===== config.mk =====
export PLATFORM = asap7
export DESIGN_NAME = serial_add_engine_flat
export DESIGN_NICKNAME = d
export VERILOG_FILES = /design/src/rtl/serial_add_engine_if.sv /design/src/rtl/serial_add_engine.sv /design/src/flat_wrapper.sv
export SDC_FILE = /design/constraint.sdc
export NUM_CORES = 1
export LEC_CHECK = 0
export BUFFER_PORTS_ARGS = -buffer_cell BUFx2_ASAP7_75t_R
export CAP_MARGIN = 20
export CORE_MARGIN = 1
export CORE_UTILIZATION = 40
export CORNER = BC
export CTS_BUF_LIST = BUFx8_ASAP7_75t_R BUFx16f_ASAP7_75t_R
export CTS_CLUSTER_DIAMETER = 5
export DETAILED_ROUTE_END_ITERATION = 8
export GPL_TIMING_DRIVEN = 0
export HOLD_SLACK_MARGIN = 8.0
export PLACE_DENSITY = 0.66
export SLEW_MARGIN = 10
export SYNTH_ARGS = -nofsm -noshare
export SYNTH_HDL_FRONTEND = slang
export SYNTH_SLANG_ARGS = --single-unit
export TNS_END_PERCENT = 30

===== constraint.sdc =====
# times in ps, capacitances in fF
create_clock -name clk -period 230 [get_ports clk]
set_clock_uncertainty 15 [all_clocks]
set_input_delay 0 -clock clk [delete_from_list [all_inputs] [get_ports clk]]
set_output_delay 0 -clock clk [all_outputs]
set_load 1 [all_outputs]

===== src/rtl/serial_add_engine_if.sv =====
// Handshake/result bundle between an add requester and the bit-serial add engine.
// The master drives the request; the slave returns status and the serial sum stream.
interface serial_add_engine_if #(
   parameter int WIDTH = 32
);
   logic             start;
   logic [WIDTH-1:0] a;
   logic [WIDTH-1:0] b;
   logic             cin;
   logic             busy;
   logic             sum_bit;
   logic             sum_shift;
   logic             done;
   logic             cout;
   logic             overflow;

   modport master (
      output start, a, b, cin,
      input  busy, sum_bit, sum_shift, done, cout, overflow
   );

   modport slave (
      input  start, a, b, cin,
      output busy, sum_bit, sum_shift, done, cout, overflow
   );
endinterface


===== src/rtl/serial_add_engine.sv =====
// Bit-serial adder and sequencer: captures A, B and cin, then emits one full-adder
// sum bit per cycle LSB-first into a downstream SIPO, finishing with carry/overflow flags.
module serial_add_engine #(
   parameter int WIDTH = 32
) (
   input  logic                clk,
   input  logic                rst,
   serial_add_engine_if.slave  bus
);
   localparam int CNT_W = $clog2(WIDTH);

   typedef enum logic [1:0] {
      IDLE,
      SHIFT,
      DONE
   } state_t;

   state_t           r_state;
   logic [WIDTH-1:0] r_a_sr;
   logic [WIDTH-1:0] r_b_sr;
   logic             r_carry;
   logic [CNT_W-1:0] r_cnt;
   logic             r_busy;
   logic             r_shift;
   logic             r_done;
   logic             r_cout;
   logic             r_ovf;

   logic w_maj;
   logic w_last;

   assign w_maj  = (r_a_sr[0] & r_b_sr[0]) | (r_a_sr[0] & r_carry) | (r_b_sr[0] & r_carry);
   assign w_last = (r_cnt == CNT_W'(WIDTH - 1));

   // sum_bit is gated so the SIPO sees a clean 0 whenever no shift is in progress.
   assign bus.sum_bit   = r_shift & (r_a_sr[0] ^ r_b_sr[0] ^ r_carry);
   assign bus.sum_shift = r_shift;
   assign bus.busy      = r_busy;
   assign bus.done      = r_done;
   assign bus.cout      = r_cout;
   assign bus.overflow  = r_ovf;

   // NOTE: all state updates use non-blocking assignments so every register samples
   // pre-edge values; w_maj is therefore the carry computed from the current bit.
   always_ff @(posedge clk or posedge rst) begin
      if (rst) begin
         r_state <= IDLE;
         r_a_sr  <= '0;
         r_b_sr  <= '0;
         r_carry <= 1'b0;
         r_cnt   <= '0;
         r_busy  <= 1'b0;
         r_shift <= 1'b0;
         r_done  <= 1'b0;
         r_cout  <= 1'b0;
         r_ovf   <= 1'b0;
      end else begin
         case (r_state)
            IDLE: begin
               if (bus.start) begin
                  r_a_sr  <= bus.a;
                  r_b_sr  <= bus.b;
                  r_carry <= bus.cin;
                  r_cnt   <= '0;
                  r_cout  <= 1'b0;
                  r_ovf   <= 1'b0;
                  r_busy  <= 1'b1;
                  r_shift <= 1'b1;
                  r_state <= SHIFT;
               end
            end
            SHIFT: begin
               r_a_sr  <= {1'b0, r_a_sr[WIDTH-1:1]};
               r_b_sr  <= {1'b0, r_b_sr[WIDTH-1:1]};
               r_carry <= w_maj;
               r_cnt   <= r_cnt + 1'b1;
               if (w_last) begin
                  // r_carry here is the carry into the MSB, so this is signed overflow.
                  r_cout  <= w_maj;
                  r_ovf   <= r_carry ^ w_maj;
                  r_shift <= 1'b0;
                  r_done  <= 1'b1;
                  r_state <= DONE;
               end
            end
            DONE: begin
               r_done  <= 1'b0;
               r_busy  <= 1'b0;
               r_state <= IDLE;
            end
            default: begin
               r_shift <= 1'b0;
               r_done  <= 1'b0;
               r_busy  <= 1'b0;
               r_state <= IDLE;
            end
         endcase
      end
   end
endmodule


===== src/flat_wrapper.sv =====
// flat-port wrapper written by rule: the top's interface ports become plain ports
module serial_add_engine_flat 
#(
   parameter int WIDTH = 32
)
  (clk, rst, bus_start, bus_a, bus_b, bus_cin, bus_busy, bus_sum_bit, bus_sum_shift, bus_done, bus_cout, bus_overflow);
  serial_add_engine_if #(.WIDTH(WIDTH)) bus_i ();
  input  logic clk;
  input  logic rst;
  input wire logic [$bits(bus_i.start)-1:0] bus_start;
  input wire logic [$bits(bus_i.a)-1:0] bus_a;
  input wire logic [$bits(bus_i.b)-1:0] bus_b;
  input wire logic [$bits(bus_i.cin)-1:0] bus_cin;
  output wire logic [$bits(bus_i.busy)-1:0] bus_busy;
  output wire logic [$bits(bus_i.sum_bit)-1:0] bus_sum_bit;
  output wire logic [$bits(bus_i.sum_shift)-1:0] bus_sum_shift;
  output wire logic [$bits(bus_i.done)-1:0] bus_done;
  output wire logic [$bits(bus_i.cout)-1:0] bus_cout;
  output wire logic [$bits(bus_i.overflow)-1:0] bus_overflow;
  assign bus_i.start = bus_start;
  assign bus_i.a = bus_a;
  assign bus_i.b = bus_b;
  assign bus_i.cin = bus_cin;
  assign bus_busy = bus_i.busy;
  assign bus_sum_bit = bus_i.sum_bit;
  assign bus_sum_shift = bus_i.sum_shift;
  assign bus_done = bus_i.done;
  assign bus_cout = bus_i.cout;
  assign bus_overflow = bus_i.overflow;
  serial_add_engine #(.WIDTH(WIDTH)) u_core (.clk(clk), .rst(rst), .bus(bus_i));
endmodule

# == Word-level counts from Yosys, hierarchy flattened ==
# Index checks and enable logic that the tools add are counted.
# word_totals
reg_bits,77
input_bits,68
wordCells,58
# op_classes
addsub,1
eq_ne,5
n_mux,22
n_bitwise,12
n_reduce_logical,8
# op_table
op,n
$pmux W32 S2,2
$mux W32,2
$pmux W1 S2,5
$pmux W5 S2,1
$reduce_and A2 Y1,4
$mux W1,7
$reduce_and A3 Y1,2
$add A5 B1 Y5 const B,1
$eq A5 B5 Y1 const B,1
$mux W5,1
$and A1 B1 Y1,4
$mux W2,2
$pmux W2 S2,1
$not A1 Y1,3
$pmux W1 S3,1
$xor A1 B1 Y1,3
$eq A2 B1 Y1 const B,1
$eq A2 B2 Y1 const B,1
$logic_not A2 Y1,1
$ne A2 B1 Y1 const B,1
$ne A2 B2 Y1 const B,1
$or A1 B1 Y1,2
$reduce_bool A2 Y1,1

# == Logic depth before layout (Yosys ltp) ==
# Gate-level depths: netlist (run 1).
# depth
word_depth,6
ltp_mapped,6
mapped_depth_nobuf,5

# == Worst setup path after synthesis (run 1) ==
# OpenSTA, ideal clock, no wires.
# synth_path
kind,flip-flop to flip-flop
from,reg u_core.r_state[0]
to,reg u_core.r_carry
setup_ps,15.2
t_arrival_ps,152.6
required_time_ps,199.8
setup_slack_ps,47.2
stages_incl_launch_ff,6
n_path_buf,2
period_less_slack_ps,182.8
path_cell_list,DFFASRHQNx1 > BUFx6f > BUFx2 > OR3x1 > OA211x2 > AOI21x1
# synth_via
elab_chain_cells,3
word_cells_on_any_way,6
# synth_lines
item,line_no,source
"start, declared",serial_add_engine.sv:18,state_t r_state;
"start signal, assigned",serial_add_engine.sv:47,r_state <= IDLE;
"start signal, assigned",serial_add_engine.sv:69,r_state <= SHIFT;
"start signal, assigned",serial_add_engine.sv:83,r_state <= DONE;
$eq A2 B1 Y1 / $logic_not A2 Y1 (equally long branches),serial_add_engine.sv:58,case (r_state)
$reduce_bool A2 Y1 (no line) / $ne A2 B2 Y1 (equally long branches),-,
$reduce_and A2 Y1 (no line),-,
"end signal, assigned",serial_add_engine.sv:63,r_carry <= bus.cin;
"end signal, assigned",serial_add_engine.sv:75,r_carry <= w_maj;
"end, declared",serial_add_engine.sv:21,logic r_carry;
# Parallel ways exist; a longest one is shown, timed or not.
# A chain may end at the register's enable or synchronous reset.

# == Worst setup path after layout (run 1) ==
# layout_path
from,reg u_core.r_state[0]
to,reg u_core.r_a_sr[21]
# layout_via
elab_chain_cells,3
word_cells_on_any_way,6
# layout_lines
item,line_no,source
$eq A2 B1 Y1 / $logic_not A2 Y1 (equally long branches),serial_add_engine.sv:58,
$reduce_bool A2 Y1 (no line) / $ne A2 B2 Y1 (equally long branches),-,
$reduce_and A2 Y1 (no line),-,
"end signal, assigned",serial_add_engine.sv:61,r_a_sr <= bus.a;
"end signal, assigned",serial_add_engine.sv:73,"r_a_sr <= {1'b0, r_a_sr[WIDTH-1:1]};"
"end, declared",serial_add_engine.sv:19,logic [WIDTH-1:0] r_a_sr;
# Parallel ways exist; a longest one is shown, timed or not.

==> metrics.csv, run 1 <==
metric,value,unit
cell taking the most area after synthesis,DFFASRHQNx1,
Finished Cell Area,93.9,um2
crit-path most repeated cell,BUFx2,
syn_area_per_cell,0.144,um2
Post-synth ARST share,100,%
routability congestion estimate,0.544,
count of cell types in the netlist,28,
via count,5810,
CP Data Arrival Time,233,ps
clock-pin slew on the worst setup and hold paths,12,ps
Starting Density,40.6,%
leak pwr,47.4,nW
Worst Hold Launch,bus_b[26],
Worst IR Drop VDD,10.1,mV
# IOs,74,
placed cell area,72.3,um2
Fmax,4520,MHz
post-layout min period,221,ps
Post-Synthesis Cells,419,
Reg2Reg Setup Slack,9,ps
Hold Crit Class,input pin to flop,
Worst Hold Depth,7,
critical path class,flop to flop,
r2r startpoint,u_core.r_state[0],
Slew Limit Headroom,74.8,%
"Clk Latency, worst-skew pair",41,ps
Main synth FF type,DFFASRHQNx1,
Iter 0 DRT Violations,123,
"Seq/Total Area, Yosys",48.3,%
# diodes,0,
WL/cell,1.57,um
status,completed,
"delay-heaviest family, CP",buffers and inverters,
Synth Register Bits,77,
drt first pass iters,4,
Tightest Pin Transition,80.7,ps
count of input and output buffers,73,
Crit Path Max Fanout,10,
final hold vios,0,
"Remaining Overflow, GRT",0,
synthesized area,60.4,um2
R2R Path End,u_core.r_a_sr[21],
CP Buf/Inv Count,5,
post-CTS setup buffers,0,
final wirelength,1480,um
unrepaired setup endpoints after global routing,false,
R2R cell count,8,
Slew Limit Fails,0,
Final ANT Viol Nets,0,
Synth area leaders,"DFFASRHQNx1 (48%), AOI21x1 (12%), OA211x2 (12%)",
Via density,6.16,
slowest CP cell,DFFASRHQNx1,
DRC,0,
Die Height,14.3,um
final setup fails,0,
Setup crit end kind,flop,
CTS max path bufs,2,
Worst Hold Path EP,u_core.r_b_sr[26],
"Cell Chain, Critical Path",BUFx6f > BUFx2 > OAI21x1 > BUFx2 > OA211x2 > BUFx2 > AOI21x1 > BUFx2,
Pwr per Cell Area,41300,nW/um2
data required time of the critical path,242,ps
cts bufs inserted,9,
Placeable Area,149,um2
crit path from,u_core.r_state[0],
Clock Root Buffer,BUFx8,
P&R area growth vs syn,55.4,%
Die Width,14.3,um
vias in the first global route,5011,
CTS tree,done,
clock tree sinks,77,
Final nets,918,
H-Tree Depth,3,
synth warn,1,
Post-DP HPWL,912,um
Critical Path Start Type,flop,
crit share post-route,96.1,%
first-pass GRT wire length,2200,um
max-cap violations,0,
Post-synth top cells,"DFFASRHQNx1 (77), INVx1 (76), AOI21x1 (64), OA211x2 (64), OR3x1 (63)",
row count,45,
GRT Util Overall,8.15,%
ratio of cells with drive above 1 in the final layout,54.9,%
Yosys top cell area share,48.3,%
setup_tns,0,ps
Die ar.,204,um2
CP peak stage delay,57,ps
"count leader, synth",DFFASRHQNx1,
pin count of the biggest net entering global routing,31,
report_power, final:
part | internal, mW | switching [mW] | leakage, nW
registers | 0.895 | 0.202 | 8.90
clock network | 0.202 | 0.176 | 1.64
logic | 1.42 | 0.981 | 36.9
registers in the layout, summed over array words and instances, names as in the netlist:
signal and flops:
u_core.bus.busy 1, u_core.bus.cout 1, u_core.bus.done 1, u_core.bus.overflow 1, u_core.bus.sum_shift 1, u_core.r_a_sr 32, u_core.r_b_sr 32, u_core.r_carry 1
u_core.r_cnt 5, u_core.r_state 2
worst reg2reg max path, stage delays in order, from the launching register on:
cell         delay (ps)
DFFASRHQNx1          57
BUFx6f               23
BUFx2                27
OAI21x1              10
BUFx2                14
OA211x2              24
BUFx2                15
AOI21x1               8
BUFx2                14
area by class of cell:
cell class                 instances  area, um2
inverter                          78       3.48
timing repair buffer             343       25.5
sequential                        77       29.2
clock buffer                      10       1.75
tap                               90       2.62
multi-input combinational        228       24.5
clock inverter                     5      0.248
fill                             766       55.1
buffer                            35       3.25
tie                               77       3.37
repair_timing:
item | in CTS | in global routing
gates resized for setup | 0 | 0
endpoints found under the hold margin | 150 | 40
hold buffers | 137 | 131
logic make-up (layout without fill, tap and decap cells):
| kind of cell | after synthesis | after routing | synth area share, % |
|---|---|---|---|
| simple gates | 78 | 78 | 11.5 |
| fa+ha+maj | 1 | 1 | 0.338 |
| buf+inv | 113 | 471 | 11.1 |
| xor+xnor | 1 | 1 | 0.266 |
| flops | 77 | 77 | 48.3 |
| other cells | 1 | 77 | 0.0724 |
| compound gates | 148 | 148 | 28.4 |
cell usage in the layout, fill, tap and decap left out, drive strengths merged, types with 4 or more instances in the layout:
master     count
AO21           5
AOI21         64
OA211         64
OR3           63
DFFASRHQN     77
TIEHI         77
OAI21          6
BUF          388
INV           83
AO32           4
AND3           4
metal layers:
metal  wire (um)  global-route usage [%]  vias up
M2           535                    17.8     3198
M3           770                    16.7      333
M6             0                       0        0
M4           115                    1.72       57
M5            62                    3.41        0
M1             -                       -     2222
M7             0                       0        -
metrics by stage:
stage | hold WS, ps | worst slack, ps | std cells | power (mW) | utilization [%]
global placement | 3.77 | 22.4 | 658 | 2.95 | 48.1
global route | 7.58 | 3.08 | 943 | 4.01 | 63.0
finish | 7.58 | 9.00 | 943 | 3.87 | 63.0
CTS | -29.1 | 13.5 | 812 | 3.63 | 56.6
detailed placement | 3.79 | 33.9 | 660 | 2.98 | 48.6
floorplan | -9.63 | 47.2 | 495 | 2.76 | -
worst max-delay path by stage:
stage,depth (start not counted),slack [ps],to
after CTS,7,14,u_core.r_a_sr[20]
final,8,9,u_core.r_a_sr[21]
after floorplan,5,47,u_core.r_carry
after global routing,8,3,u_core.r_a_sr[21]
after detailed placement,5,34,u_core.r_a_sr[30]
after global placement,2,22,u_core.r_a_sr[12]
Note: power is estimated with default switching activity, not from simulation.
==> run 2, diff against run 1 <==
- GPL_TIMING_DRIVEN: 0 -> unset
- SETUP_SLACK_MARGIN: unset -> 30.0
==> run 2 against run 1 <==
  * Flip-flop and latch count unchanged
  * Die area is the same
  * Non-clock buffer count decreased by 32
  * Critical path type unchanged
  * Highest routed layer unchanged
  * Hold slack lost 0.85 ps
==> metrics.csv, run 2 (synthesis results as in run 1) <==
metric,value,unit
Filler cells,810,
max-cap violations,0,
Die ar.,204,um2
largest registers,"u_core.r_a_sr: 32 flops, u_core.r_b_sr: 32 flops, u_core.r_cnt: 5 flops",
area occupied by multi-input gates,24.6,um2
via count,5651,
"Clk Latency, worst-skew pair",41,ps
H-Tree Depth,3,
Via density,6.19,
final setup fails,0,
Final ANT Viol Nets,0,
Pint,2.19,mW
CTS max path bufs,2,
# diodes,0,
Tightest Pin Transition,83.2,ps
status,completed,
drt first pass iters,4,
slowest CP cell,DFFASRHQNx1,
Flop pwr share,31.9,%
data required time of the critical path,241,ps
# IOs,74,
P&R area growth vs syn,51.6,%
Clock Root Buffer,BUFx8,
Die Height,14.3,um
stages on the worst setup path,5,
"delay-heaviest family, CP",flip-flops,
Die Width,14.3,um
R2R Path End,u_core.r_b_sr[3],
M4 routed WL,107,um
r2r startpoint,u_core.r_state[1],
CP peak stage delay,56,ps
Critical Path Start Type,flop,
Slew Limit Headroom,74.0,%
critical path class,flop to flop,
final core occ,61.5,%
Iter 0 DRT Violations,108,
NetSw,1.24,mW
CP Data Arrival Time,215,ps
CP Buf/Inv Count,2,
Worst Hold Path EP,u_core.r_a_sr[13],
final wirelength,1430,um
Setup crit end kind,flop,
Starting Density,40.6,%
Reg2Reg Setup Slack,26,ps
post-layout min period,204,ps
Worst Hold Depth,7,
routability congestion estimate,0.523,
cts bufs inserted,9,
Placeable Area,149,um2
FF+latch area,29.2,um2
Hold Crit Class,input pin to flop,
sw frac,36.2,%
"Remaining Overflow, GRT",0,
pin count of the biggest net entering global routing,67,
final hold vios,0,
Final nets,887,
leak pwr,45.2,nW
crit share post-route,88.7,%
R2R cell count,5,
GRT Util Overall,8.20,%
logic gate share of total power,55.6,%
setup_tns,0,ps
Worst Hold Launch,bus_a[13],
"Cell Chain, Critical Path",INVx2 > BUFx6f > OR3x1 > OA211x2 > AOI21x1,
Slew Limit Fails,0,
Worst IR Drop VDD,8.17,mV
most frequent cells in the layout,"BUFx2 (329), DFFASRHQNx1 (77), TIEHIx1 (77), INVx1 (76)",
vias in the first global route,5024,
Pwr per Cell Area,37500,nW/um2
first-pass GRT wire length,2230,um
top sig layer,M5,
DRC,0,
Crit Path Max Fanout,46,
ratio of cells with drive above 1 in the final layout,53.5,%
crit path from,u_core.r_state[1],
row count,45,
CTS tree,done,
clock-pin slew on the worst setup and hold paths,12,ps
DR WL M3,745,um
"commonest non-fill, non-tap cell in the layout",BUFx2,
wl on M2,507,um
unrepaired setup endpoints after global routing,true,
WL/cell,1.56,um
count of input and output buffers,73,
clock tree sinks,77,
Clock power frac,12.4,%
Post-DP HPWL,839,um
Fmax,4900,MHz
==> run 2: changes by cell type in the layout (fill, tap and decap cells not counted) <==
| cell | change |
|---|---|
| INVx4 | +1 |
| BUFx2 | -31 |
| BUFx4f | -2 |
| INVx1 | -2 |
| OA21x2 | +1 |
| BUFx16f | -2 |
| BUFx8 | +2 |
| INVx3 | +1 |
| INVx2 | -1 |
| BUFx3 | +1 |
| BUFx6f | +2 |
==> run 2: power by group through the flow <==
stage                     Sequential (mW)  Clock (mW)  Combinational, mW
after floorplan                      1.09           0               1.67
final                                1.10       0.427               1.91
after global placement               1.10           0               1.77
after global routing                 1.11       0.446               2.00
after detailed placement             1.11           0               1.80
after CTS                            1.10       0.432               1.86
==> run 2: layout make-up <==
type                       count  share of cell area (%)
multi-input combinational    229                    26.8
inverter                      78                    3.81
sequential                    77                    31.9
clock buffer                  12                    2.29
tie                           77                    3.68
clock inverter                 4                   0.287
timing repair buffer         346                    28.4
tap                           90                    2.87
==> run 2: tightest hold or removal path: cells and delay by family <==
kind            cells  cell delay, ps
buf+inv             5              51
compound gates      2              24
==> run 2: routing by layer <==
layer  vias to the layer above  global-route usage, %
M7                           -                      0
M6                           0                      0
M5                           0                   3.75
M4                          60                   1.85
M3                         342                   16.9
M2                        3086                   17.5
M1                        2163                      -
==> run 2: worst max path at each step <==
stage,slack (ps),endpoint
2_1_floorplan,47,u_core.r_carry
3_3_place_gp,30,u_core.r_b_sr[8]
3_5_place_dp,27,u_core.r_b_sr[21]
4_1_cts,34,bus_sum_bit
5_1_grt,20,u_core.r_b_sr[11]
6_report,26,u_core.r_b_sr[3]
==> run 2: what timing repair did <==
item                                    in CTS  in global routing
cloned                                       1                  0
hold buffers                               132                124
endpoints found under the setup margin      31                 28
setup buffers                                0                  3
pin swaps                                    1                  1
endpoints found under the hold margin      113                 71
gates resized for setup                      0                  0
==> run 2: per-stage QoR <==
| stage | total power [mW] | cell area (um2) | setup WS, ps | hold WS, ps | std cells |
|---|---|---|---|---|---|
| 3_5_place_dp | 2.91 | 70.2 | 27.3 | 3.17 | 637 |
| 3_3_place_gp | 2.88 | 70.2 | 30.1 | 3.32 | 637 |
| 2_1_floorplan | 2.76 | 63.7 | 47.2 | -9.63 | 495 |
| 6_report | 3.44 | 91.6 | 26.0 | 6.73 | 913 |
| 5_1_grt | 3.56 | 91.6 | 20.0 | 8.13 | 913 |
| 4_1_cts | 3.38 | 82.3 | 34.3 | -29.3 | 786 |
